==> src/rtl/cd_pkg.sv <==
// Shared definitions for the cd_param datapath: instruction layout, ALU op codes
// and default geometry.
package cd_pkg;
  localparam int IW  = 16;
  localparam int OPW = 6;

  localparam int DW_DEF  = 8;
  localparam int PCW_DEF = 10;
  localparam int RSD_DEF = 4;

  // Instruction fields; the immediate overlaps the write address and read address 1
  localparam int OPC_LO = 10;
  localparam int WA_LO  = 8;
  localparam int RA1_LO = 4;
  localparam int RA2_LO = 0;
  localparam int RA_W   = 4;
  localparam int IMM_LO = 4;
  localparam int IMM_W  = 8;

  localparam logic [2:0] ALU_A    = 3'b000;
  localparam logic [2:0] ALU_NOTA = 3'b001;
  localparam logic [2:0] ALU_ADD  = 3'b010;
  localparam logic [2:0] ALU_SUB  = 3'b011;
  localparam logic [2:0] ALU_AND  = 3'b100;
  localparam logic [2:0] ALU_OR   = 3'b101;
  localparam logic [2:0] ALU_NEGA = 3'b110;
  localparam logic [2:0] ALU_NEGB = 3'b111;
endpackage

==> src/rtl/cd_retstack.sv <==
// Return-address stack, RSD entries of PCW bits. Pop wins over push; pushing
// when full or popping when empty leaves sp alone and sets the sticky err.
module cd_retstack #(
  parameter int PCW = 10,
  parameter int RSD = 4
) (
  input  logic           clk,
  input  logic           reset,
  input  logic           push,
  input  logic           pop,
  input  logic [PCW-1:0] din,
  output logic [PCW-1:0] dout,
  output logic           full,
  output logic           empty,
  output logic           err
);
  localparam int SPW = $clog2(RSD + 1);

  logic [SPW-1:0]          sp;
  logic [RSD-1:0][PCW-1:0] mem;

  assign full  = (sp == SPW'(RSD));
  assign empty = (sp == '0);

  // Top of stack lives at entry sp-1
  always_comb begin
    dout = '0;
    for (int i = 0; i < RSD; i++)
      if (sp == SPW'(i + 1)) dout = mem[i];
  end

  always_ff @(posedge clk) begin
    for (int i = 0; i < RSD; i++)
      if (push && !pop && !full && sp == SPW'(i)) mem[i] <= din;
  end

  always_ff @(posedge clk or negedge reset) begin
    if (!reset) begin
      sp  <= '0;
      err <= 1'b0;
    end else if (pop) begin
      if (empty) err <= 1'b1;
      else       sp  <= sp - SPW'(1);
    end else if (push) begin
      if (full)  err <= 1'b1;
      else       sp  <= sp + SPW'(1);
    end
  end
endmodule

==> src/rtl/cd_param.sv <==
// Parametrised single-cycle datapath: 16xDW register file, 8-op ALU, zero flag, PC.
// Return-address stack for call/return is built only when CD_RETSTACK_EN is defined.
module cd_param
  import cd_pkg::*;
#(
  parameter int DW  = DW_DEF,
  parameter int PCW = PCW_DEF,
  parameter int RSD = RSD_DEF
) (
  input  logic           clk,
  input  logic           reset,
  input  logic [IW-1:0]  instr,
  input  logic           s_inc,
  input  logic           s_inm,
  input  logic           we3,
  input  logic           wez,
  input  logic [2:0]     op_alu,
  input  logic           s_call,
  input  logic           s_ret,
  output logic [PCW-1:0] pc,
  output logic [OPW-1:0] opcode,
  output logic           z,
  output logic           stack_err
);
  logic [PCW-1:0]  pc_q, pc_inc, target, pc_nxt;
  logic [RA_W-1:0] wa, ra1, ra2;
  logic [DW-1:0]   rd1, rd2, res, wd;
  logic [DW-1:0]   rf [16];
  logic            zalu;

  assign pc     = pc_q;
  assign opcode = instr[OPC_LO +: OPW];
  assign wa     = instr[WA_LO  +: RA_W];
  assign ra1    = instr[RA1_LO +: RA_W];
  assign ra2    = instr[RA2_LO +: RA_W];
  assign target = instr[PCW-1:0];
  assign pc_inc = pc_q + PCW'(1);

  // r0 is hardwired to zero on read; its storage is never written
  assign rd1 = (ra1 == '0) ? '0 : rf[ra1];
  assign rd2 = (ra2 == '0) ? '0 : rf[ra2];

  always_ff @(posedge clk) begin
    if (we3 && wa != '0) rf[wa] <= wd;
  end

  always_comb begin
    res = rd1;
    case (op_alu)
      ALU_A:    res = rd1;
      ALU_NOTA: res = ~rd1;
      ALU_ADD:  res = rd1 + rd2;
      ALU_SUB:  res = rd1 - rd2;
      ALU_AND:  res = rd1 & rd2;
      ALU_OR:   res = rd1 | rd2;
      ALU_NEGA: res = '0 - rd1;
      ALU_NEGB: res = '0 - rd2;
      default:  res = rd1;
    endcase
  end

  assign zalu = (res == '0);
  assign wd   = s_inm ? DW'(instr[IMM_LO +: IMM_W]) : res;

`ifdef CD_RETSTACK_EN
  logic [PCW-1:0] rs_top;
  logic           rs_empty, rs_full_unused;

  cd_retstack #(.PCW(PCW), .RSD(RSD)) u_rs (
    .clk   (clk),
    .reset (reset),
    .push  (s_call & ~s_ret),
    .pop   (s_ret),
    .din   (pc_inc),
    .dout  (rs_top),
    .full  (rs_full_unused),
    .empty (rs_empty),
    .err   (stack_err)
  );

  // A return on an empty stack degrades to a plain increment
  always_comb begin
    pc_nxt = s_inc ? pc_inc : target;
    if (s_call) pc_nxt = target;
    if (s_ret)  pc_nxt = rs_empty ? pc_inc : rs_top;
  end
`else
  logic unused_ctl;
  assign unused_ctl = s_call ^ s_ret;
  assign stack_err  = 1'b0;

  always_comb begin
    pc_nxt = s_inc ? pc_inc : target;
  end
`endif

  always_ff @(posedge clk or negedge reset) begin
    if (!reset) begin
      pc_q <= '0;
      z    <= 1'b0;
    end else begin
      pc_q <= pc_nxt;
      if (wez) z <= zalu;
    end
  end
endmodule
==> config.mk <==
export PLATFORM = ihp-sg13g2
export DESIGN_NAME = cd_param
export DESIGN_NICKNAME = d
export VERILOG_FILES = /design/src/rtl/cd_pkg.sv /design/src/rtl/cd_retstack.sv /design/src/rtl/cd_param.sv
export SDC_FILE = /design/constraint.sdc
export NUM_CORES = 1
export LEC_CHECK = 0
export ABC_CLOCK_PERIOD_IN_PS = 5400
export BUFFER_PORTS_ARGS = -buffer_cell sg13g2_buf_4
export CORE_UTILIZATION = 50
export DETAILED_ROUTE_END_ITERATION = 10
export GPL_TIMING_DRIVEN = 1
export HOLD_SLACK_MARGIN = 0.05
export PLACE_DENSITY = 0.68
export SYNTH_ARGS = -nofsm -noshare
export SYNTH_HDL_FRONTEND = slang
export SYNTH_HIERARCHICAL = 1
export SYNTH_SLANG_ARGS = --single-unit
==> constraint.sdc <==
create_clock -name clk -period 5.4 [get_ports clk]
set_input_delay 0.54 -clock clk [delete_from_list [all_inputs] [get_ports clk]]
set_output_delay 0.54 -clock clk [all_outputs]
set_load 0.05 [all_outputs]
==> results of run 1 <==
-- per-stage QoR --
step	hold WS (ps)	total power, W	util
after floorplan	288.8	0.002853	-
after global placement	285.0	0.003076	0.5387
after detailed placement	307.2	0.003105	0.5387
after CTS	315.3	0.004369	0.5864
after global routing	329.2	0.004563	0.5864
final	308.4	0.004379	0.5864
-- registers in the layout, indices dropped and copies added (netlist names) --
| signal | flops |
|---|---|
| z | 1 |
| pc | 10 |
| rf | 120 |
-- power groups by stage --
| stage | logic, W | registers [W] | clock network, W |
|---|---|---|---|
| finish | 0.00118 | 0.00195 | 0.00125 |
| global route | 0.00128 | 0.00198 | 0.00130 |
| CTS | 0.00116 | 0.00195 | 0.00126 |
| detailed placement | 0.00115 | 0.00195 | 0 |
| global placement | 0.00113 | 0.00194 | 0 |
| floorplan | 0.000949 | 0.00190 | 0 |
-- per-layer routing --
layer   part of all wire  wire (um)  global-route usage
Metal5           0.00027          9                   0
Metal4             0.037       1243            0.002475
Metal3              0.45      15210              0.1593
Metal2              0.51      17220              0.2405
-- worst paths after layout --
kind / from / end / slack [ps] / depth (start not counted)
setup reg to reg: rf[12][0] / rf[2][5] / 2670 / 14
setup / recovery: instr[0] / rf[2][5] / 1950 / 17
hold reg to reg: z / z / 310 / 2
max in group asynchronous: reset / pc[6] / 4770 / 2
hold / removal: z / z / 310 / 2
min in group asynchronous: reset / pc[0] / 370 / 1
-- final cells by class --
cell class	instances	area, um2	share of cell area
Multi-Input combinational cell	599	8731	0.4668
Clock inverter	3	16.33	0.0008731
Sequential cell	131	6418	0.3431
Inverter	29	161.5	0.008634
Timing Repair Buffer	104	994.3	0.05316
Tie cell	121	878.2	0.04695
Clock buffer	49	1504	0.08042
-- worst max-delay path, cell delays in order --
cell and delay (ps):
buf_4 90, buf_1 200, buf_1 330, mux2_1 240, mux4_1 260, mux2_1 180
buf_1 150, o21ai_1 140, xor2_1 180, a21o_1 140, nand4_1 270, a21oi_1 180
nor4_1 90, nor3_2 160, a21oi_2 210, buf_1 200, mux2_1 150
-- cell families after synthesis --
family / count (synthesis) / synth area share
other: 2 / 0.0008945
buffers and inverters: 116 / 0.06563
AO/OA/AOI/OAI: 126 / 0.07623
flip-flops: 131 / 0.3955
XOR/XNOR: 32 / 0.02862
multiplexers: 220 / 0.3125
AND/OR/NAND/NOR: 221 / 0.1206
-- layout by cell type (no fill, tap or decap), types with 19 or more instances in the layout --
cell type / instances
mux4_1: 54
buf_4: 33
nor2_1: 72
buf_8: 33
inv_1: 30
xnor2_1: 24
nand2_1: 26
dfrbpq_1: 131
nor3_1: 19
mux2_1: 165
buf_1: 71
o21ai_1: 31
and2_1: 24
a21oi_1: 68
tiehi: 120
==> out/qor.yml, run 1 <==
ctsResizeCount: 0
antenna_found_initial: 0
synthCells: 848
netlist.area_leader.share: 0.3955
cts_setup_buffers: 0
synth_top_cell_by_area: "dfrbpq_1"
yosysMostFrequentCell: "mux2_1"
ys_warn_count: 4
cp-end-kind: "register"
io_buffers: 33
setup_violations: 0
dp_hpwl_um: 25180
vias: 6893
fin_area_um2: 18700
crit_type: "input port to register"
layout-drive-gt1-share: 0.09073
gp_congestion: 0.4619
die-height_um: 215.2
die_area_um2: 46290
internal_power_w: 0.003253
grt-ovfl-total: 0
initial_core_util: 0.5088
yosysUniqueCellTypes: 41
final_cells: 1036
p_switching_w: 0.001125
required_ps: 5650
synthTopCellsByArea: "dfrbpq_1 (40%), mux2_1 (18%), mux4_1 (13%), a21oi_1 (3.8%), nor2_1 (3.2%)"
dr.first_iter.drc_count: 446
fill_cells: 1646
n_tap_cell: 0
clockRootBuffer: "buf_8"
syn_area_um2: 16230
relSlewSlack: 0.7139
dpl.cell_count: 984
synth_seq_cells: 131
firstDrtPassIters: 4
synth_top_flop_cell: "dfrbpq_1"
dp_slack_ps: 1626
cts_hold_buffers: 0
power_density_nw_per_um2: 234.1
clock_path_buffers: 3
tightest_slew_ps: 717.3
grt_pass1_vias: 7093
p_leak_nw: 950.5
layout_min_cycle_time_ps: 3454
cp_max_fo: 8
drv_fanout: 1
cap_viol_max_count: 0
synth_area_per_cell_um2: 19.14
chipWidth_um: 215.2
place_area_um2: 17180
wl_per_cell_um: 32.51
ant_nets: 0
vias_per_cell: 6.653
combPwrFrac: 0.269
grt_usage: 0.09854
rows: 47
fin_crit_sh: 0.6396
ys_top_cells_by_count: "mux2_1 (165), dfrbpq_1 (131), nor2_1 (72)"
peakVddDrop_uv: 2372
status: "complete, but fails checks"
worstSetupStartpointType: "input port"
clk_latency_ps: 370
wl_um: 33680
antennaDiodeCount: 0
cts_buffers: 49
p_clk_frac: 0.286
nets: 1062
grt_first_pass_wirelength_um: 51360
slew_violations: 0
cts.sinks: 131
fin_ws_ps: 1946
final.setup_skew_ps: 7.822
final_hold_viol_count: 0
hp-class: "register to register"
violations: "fanout limit"
pwr-share-seq: 0.446
io_pins: 45
grt_max_degree: 17
synth-seq-area-share: 0.3955
cts_tree: "built"
drc: 0
htree_levels: 5
switching_share: 0.2569
arrival_ps: 3700
rsz0062_at_grt: "no"
core_um2: 31890
max_freq_mhz: 289.6
path_clk_slew_ps: 20
syn_to_final_growth_pct: 15.25
tns_ps: 0
(Power assumes the default switching activity.)
==> inputs of run 2 (changes only) <==
- ABC_CLOCK_PERIOD_IN_PS: 5400 -> 2900
- PLACE_DENSITY: 0.68 -> 0.71
- clock period: 5.4 -> 2.9 ns (I/O delays scaled with it)
==> run 2 against run 1 <==
  * Highest routed layer unchanged
  * Largest power group unchanged
  * Total power increased by 87%
  * Final cell count increased by 4.3%
  * The run still ends with fanout limit unresolved
  * Worst hold slack got worse by 210 ps
  * Critical path type unchanged
  * Combinational power increased by 91%
  * Sequential power increased by 86%
  * Via count increased by 1.7%
  * Clock power increased by 84%
  * Largest cell class unchanged
  * Flip-flop and latch count unchanged
  * Utilization increased by 1.5 points
  * Global-route usage decreased by 0.082 points
==> out/qor.yml, run 2 (same netlist as run 1, synthesis figures left out) <==
status: "complete, but fails checks"  # unchanged
violations: "fanout limit"  # unchanged
cts_hold_buffers: 0  # unchanged
tns_ps: 0  # unchanged
ant_nets: 0  # unchanged
internal_power_w: 0.006126  # was 0.003253 W
fin_crit_sh: 0.8619
core_um2: 31890  # unchanged
required_ps: 3150  # was 5650 ps
dpl.cell_count: 1029  # was 984
worstSetupStartpointType: "input port"  # unchanged
place_area_um2: 17650  # was 17,180 um2
clockRootBuffer: "buf_8"  # unchanged
power_w: 0.008188  # was 0.004379 W
cts_setup_buffers: 0  # unchanged
die-height_um: 215.2  # unchanged
drv_fanout: 1  # unchanged
hp-class: "input port to register"  # was register to register
final.setup_skew_ps: 13.62  # was 7.822 ps
grt_max_degree: 17  # unchanged
p_leak_nw: 934.0  # was 950.5 nW
syn_to_final_growth_pct: 18.15  # was 15.25%
pwr-share-seq: 0.444  # was 0.446
vias_per_cell: 6.488  # was 6.653
cp-end-kind: "register"  # unchanged
power_density_nw_per_um2: 427.1  # was 234.1 nW/um2
gp_congestion: 0.4678  # was 0.4619
p_switching_w: 0.002061  # was 0.001125 W
tightest_slew_ps: 773.8  # was 717.3 ps
wl_um: 33590  # was 33,680 um
grt-ovfl-total: 0  # unchanged
n_tap_cell: 0  # unchanged
drc: 0  # unchanged
htree_levels: 5  # unchanged
final_cells: 1081  # was 1,036
slew_violations: 0  # unchanged
clk_latency_ps: 370  # about the same
clock_path_buffers: 3  # unchanged
die_area_um2: 46290  # unchanged
max_freq_mhz: 400.1
combPwrFrac: 0.275  # was 0.269
layout-drive-gt1-share: 0.1064  # was 0.09073
grt_first_pass_wirelength_um: 51230  # was 51,360 um
nets: 1107  # was 1,062
grt_pass1_vias: 7234  # was 7,093
layout_min_cycle_time_ps: 2499
largest_register_ffs: 120  # unchanged
ctsResizeCount: 0  # unchanged
cp_max_fo: 8  # unchanged
cts_buffers: 49  # unchanged
initial_core_util: 0.5088  # unchanged
cap_viol_max_count: 0  # unchanged
vias: 7013  # was 6,893
timing.hold.ws_ps: 96.72  # was 308.4 ps
wl_per_cell_um: 31.07  # was 32.51 um
io_pins: 45  # unchanged
switching_share: 0.2517  # was 0.2569
top_register: "rf"  # unchanged
layout_common_cells: "mux2_1 (165), dfrbpq_1 (131), tiehi (120)"  # unchanged
final_common_cell: "mux2_1"  # unchanged
crit_type: "input port to register"  # unchanged
cts.sinks: 131  # unchanged
final_hold_viol_count: 0  # unchanged
io_buffers: 33  # unchanged
relSlewSlack: 0.6914  # was 0.7139
firstDrtPassIters: 5  # was 4
grt_usage: 0.09772  # was 0.09854
dp_hpwl_um: 25280  # was 25,180 um
cts_tree: "built"  # unchanged
p_clk_frac: 0.281  # was 0.286
antennaDiodeCount: 0  # unchanged
setup_violations: 0  # unchanged
rows: 47  # unchanged
dr.first_iter.drc_count: 475  # was 446
rsz0062_at_grt: "no"  # unchanged
fin_area_um2: 19170  # was 18,700 um2
peakVddDrop_uv: 4894  # was 2372 uV
arrival_ps: 2750  # was 3700 ps
chipWidth_um: 215.2  # unchanged
antenna_found_initial: 0  # unchanged
path_clk_slew_ps: 20  # about the same
==> run 2: cell count changes in the layout (fill, tap and decap cells not counted), sizes merged <==
cell | before | now
buf | 153 | 198
==> run 2: path summary, 6_finish.rpt <==
check,start,to,slack [ps],cells past startpoint
max,instr[0],rf[11][7],400,16
min,s_inc,pc[1],100,2
max reg2reg,rf[4][1],rf[11][7],410,14
min reg2reg,z,z,300,2
max in group asynchronous,reset,pc[0],2520,2
min in group asynchronous,reset,pc[6],130,1
==> run 2: power by group through the flow <==
stage / clock [W] / sequential, W / combinational (W)
detailed placement: 0 / 0.00364 / 0.00221
CTS: 0.00232 / 0.00363 / 0.00223
global placement: 0 / 0.00362 / 0.00218
global route: 0.00241 / 0.00369 / 0.00245
floorplan: 0 / 0.00355 / 0.00177
finish: 0.00230 / 0.00363 / 0.00225
==> run 2: layout make-up <==
cell class / instances / area [um2]
flip-flops and latches: 131 / 6418
clock buffers: 49 / 1504
fillers: 1603 / 12720
repair buffers: 149 / 1464
inverters: 29 / 161.5
multi-input cells: 599 / 8731
clock inverters: 3 / 16.33
tie cells: 121 / 878.2
==> run 2: stage by stage <==
stage | utilization | setup WS (ps)
2_1_floorplan | - | 495.6
3_3_place_gp | 0.5535 | 93.13
3_5_place_dp | 0.5535 | 56.83
5_1_grt | 0.6011 | 221.5
6_report | 0.6011 | 400.5
4_1_cts | 0.6011 | 422.9
==> run 2: per-layer routing <==
layer   wire, um  global-route usage
Metal5        26                   0
Metal2     17060              0.2343
Metal4      1219            0.002380
Metal3     15290              0.1614
==> run 2: critical path: stages <==
cell      delay (ps)
buf_4            120
buf_8            120
mux2_1           170
mux4_1           230
or4_1            230
buf_1            110
a21o_1           130
buf_1             80
a21oi_1           70
or2_1             80
nand4_1          190
a221oi_1         240
mux2_2           170
nand3_1          180
buf_1            180
mux2_1           150
==> inputs of run 3 (changes only) <==
- ABC_AREA: not set -> 1
- SKIP_LAST_GASP: not set -> 1
==> run 3 against run 2 <==
  * The run still ends with fanout limit unresolved
  * Fmax increased by 2.4%
  * Die area decreased by 0.73%
  * Synthesized cell count increased by 43%
  * Sequential power decreased by 12%
  * Flip-flop and latch count unchanged
  * Worst hold slack improved by 12 ps
  * Register-to-register slack improved by 70 ps
  * Non-clock buffer count unchanged
  * Total power decreased by 19%
  * Highest routed layer unchanged
==> out/qor.yml, run 3 <==
ys_warn_count: 4  # unchanged
violations: "fanout limit"  # unchanged
die-height_um: 214.4  # was 215.2 um
crit_type: "input port to register"  # unchanged
place_area_um2: 17240  # was 17,650 um2
clockRootBuffer: "buf_8"  # unchanged
fin_crit_sh: 0.8420  # was 0.8619
core_um2: 31810  # was 31,890 um2
vias: 8914  # was 7,013
synth_area_per_cell_um2: 13.25  # was 19.14 um2
synthTopCellsByArea: "dfrbpq_1 (40%), a21oi_1 (11%), nor2_1 (7.7%), o21ai_1 (6.5%), nand2_1 (6.0%)"  # was dfrbpq_1 (40%), mux2_1 (18%), mux4_1 (13%), a21oi_1 (3.8%), nor2_1 (3.2%)
ant_nets: 0  # unchanged
grt_first_pass_wirelength_um: 56580  # was 51,230 um
top_register: "rf"  # unchanged
wl_metal4_um: 2538  # was 1219 um
rows: 47  # unchanged
dp_slack_ps: 94.43  # was 56.83 ps
synth_seq_cells: 131  # unchanged
clk_latency_ps: 370  # about the same
tightest_slew_ps: 737.7  # was 773.8 ps
drc: 0  # unchanged
vias_per_cell: 6.182  # was 6.488
drv_fanout: 1  # unchanged
synth_top_flop_cell: "dfrbpq_1"  # unchanged
wl_um: 36820  # was 33,590 um
arrival_ps: 2680  # was 2750 ps
hp-class: "input port to register"  # unchanged
p_leak_nw: 922.2  # was 934.0 nW
wirelength_metal2_um: 17600  # was 17,060 um
initial_core_util: 0.5057  # was 0.5088
wl_per_cell_um: 25.53  # was 31.07 um
grt_pass1_vias: 8451  # was 7,234
path_clk_slew_ps: 20  # about the same
cts_hold_buffers: 0  # unchanged
final.setup_skew_ps: 7.526  # was 13.62 ps
cp_max_fo: 8  # unchanged
antennaDiodeCount: 0  # unchanged
yosysMostFrequentCell: "a21oi_1"  # was mux2_1
layout-drive-gt1-share: 0.1227  # was 0.1064
wl_metal3_um: 16660  # was 15,290 um
relSlewSlack: 0.7058  # was 0.6914
die_area_um2: 45950  # was 46,290 um2
ys_top_cells_by_count: "a21oi_1 (188), nor2_1 (170), nand2_1 (133)"  # was mux2_1 (165), dfrbpq_1 (131), nor2_1 (72)
utilization: 0.5897  # was 0.6011
cp-end-kind: "register"  # unchanged
status: "complete, but fails checks"  # unchanged
synth-seq-area-share: 0.3990  # was 0.3955
grt_usage: 0.1077  # was 0.09772
firstDrtPassIters: 5  # unchanged
clock_path_buffers: 3  # unchanged
final_hold_viol_count: 0  # unchanged
ctsResizeCount: 0  # unchanged
dp_hpwl_um: 28890  # was 25,280 um
fin_ws_ps: 458.1  # was 400.5 ps
synth_top_cell_by_area: "dfrbpq_1"  # unchanged
worstSetupStartpointType: "input port"  # unchanged
syn_area_um2: 16090  # was 16,230 um2
layout_min_cycle_time_ps: 2442  # was 2499 ps
timing.hold.ws_ps: 108.2  # was 96.72 ps
nets: 1468  # was 1,107
syn_to_final_growth_pct: 16.60  # was 18.15%
peakVddDrop_uv: 7938  # was 4894 uV
dr.first_iter.drc_count: 577  # was 475
required_ps: 3140  # was 3150 ps
tns_ps: 0  # unchanged
largest_register_ffs: 120  # unchanged
antenna_found_initial: 0  # unchanged
cts.sinks: 131  # unchanged
rsz0062_at_grt: "no"  # unchanged
htree_levels: 5  # unchanged
yosysUniqueCellTypes: 39  # was 41
cts_buffers: 49  # unchanged
grt_max_degree: 17  # unchanged
final_common_cell: "a21oi_1"  # was mux2_1
gp_congestion: 0.4987  # was 0.4678
n_tap_cell: 0  # unchanged
netlist.area_leader.share: 0.3990  # was 0.3955
chipWidth_um: 214.4  # was 215.2 um
cts_tree: "built"  # unchanged
setup_violations: 0  # unchanged
slew_violations: 0  # unchanged
max_freq_mhz: 409.5  # was 400.1 MHz
grt-ovfl-total: 0  # unchanged
fin_area_um2: 18760  # was 19,170 um2
synthCells: 1214  # was 848
cap_viol_max_count: 0  # unchanged
io_buffers: 33  # unchanged
layout_common_cells: "a21oi_1 (188), nor2_1 (170), nand2_1 (133)"  # was mux2_1 (165), dfrbpq_1 (131), tiehi (120)
cts_setup_buffers: 0  # unchanged
power_density_nw_per_um2: 354.9  # was 427.1 nW/um2
io_pins: 45  # unchanged
run 3: cell count changes in the layout (fill, tap and decap cells not counted), sizes merged, moves of 9 or more:
cell,change
a21oi,+134
a22oi,+9
and2,-17
inv,+77
mux2,-164
mux4,-54
nand2,+130
nand2b,+31
nand3,+64
nor2,+115
o21ai,+84
xnor2,-15
run 3: where the power goes:
group	total (W)	internal [W]	switching [W]
clock network	0.00232	0.00164	0.000684
registers	0.00319	0.00298	0.000213
logic	0.00115	0.000445	0.000701
total	0.00666	0.00506	0.00160
run 3: cells by family after synthesis:
| kind of cell | count (synthesis) | share of synthesized area |
|---|---|---|
| and+or+nand+nor | 518 | 0.2659 |
| AOI/OAI and AO/OA | 351 | 0.2091 |
| buffers and inverters | 198 | 0.1121 |
| DFF | 131 | 0.3990 |
| xor gates and xnor gates | 12 | 0.01083 |
| muxes | 2 | 0.002256 |
| other | 2 | 0.0009024 |
run 3: final timing paths:
kind                       startpoint  slack [ps]  depth (start not counted)   endpoint
max                          instr[2]         460                         26  rf[11][6]
min                             s_inc         110                          2      pc[4]
max reg2reg                  rf[7][1]         480                         23  rf[11][6]
min reg2reg                  rf[8][4]         300                          2   rf[8][4]
max in group asynchronous       reset        2510                          2          z
min in group asynchronous       reset         120                          1      pc[4]
run 3: metal layers:
layer,part of all wire,GRT usage,up-vias
Metal5,0.00084,0,-
Metal4,0.069,0.004904,4
Metal3,0.45,0.1747,381
Metal1,-,-,4457
Metal2,0.48,0.2599,4072
run 3: critical path, cell delays in order:
cell and delay [ps]:
buf_4 100, buf_2 150, nand2_2 90, inv_1 130, nand2_1 90, nand2_1 50
nor2b_1 50, nor2b_2 60, nand2_2 50, nand2_2 50, nand3_1 130, nand3_1 100
a21oi_2 90, o21ai_1 160, nand2_2 80, nand2_2 50, nand2_2 50, nand2_2 60
nand2_2 60, nand2_2 40, nand2_2 60, a21oi_1 110, nand2_1 70, o21ai_1 220
buf_8 210, a21oi_1 70
run 3: layout make-up:
type                       count  area (um2)
tie                          121       878.2
sequential                   131        6418
timing repair buffer         149        1450
inverter                     106       640.5
clock buffer                  49        1504
multi-input combinational    883        7851
clock inverter                 3       16.33
fill                        1785       13050
run 3: stage by stage:
| step | total power [W] | std cells |
|---|---|---|
| global route | 0.006928 | 1442 |
| finish | 0.006658 | 1442 |
| global placement | 0.004286 | 1390 |
| floorplan | 0.004009 | 1333 |
| CTS | 0.006649 | 1442 |
| detailed placement | 0.004330 | 1390 |
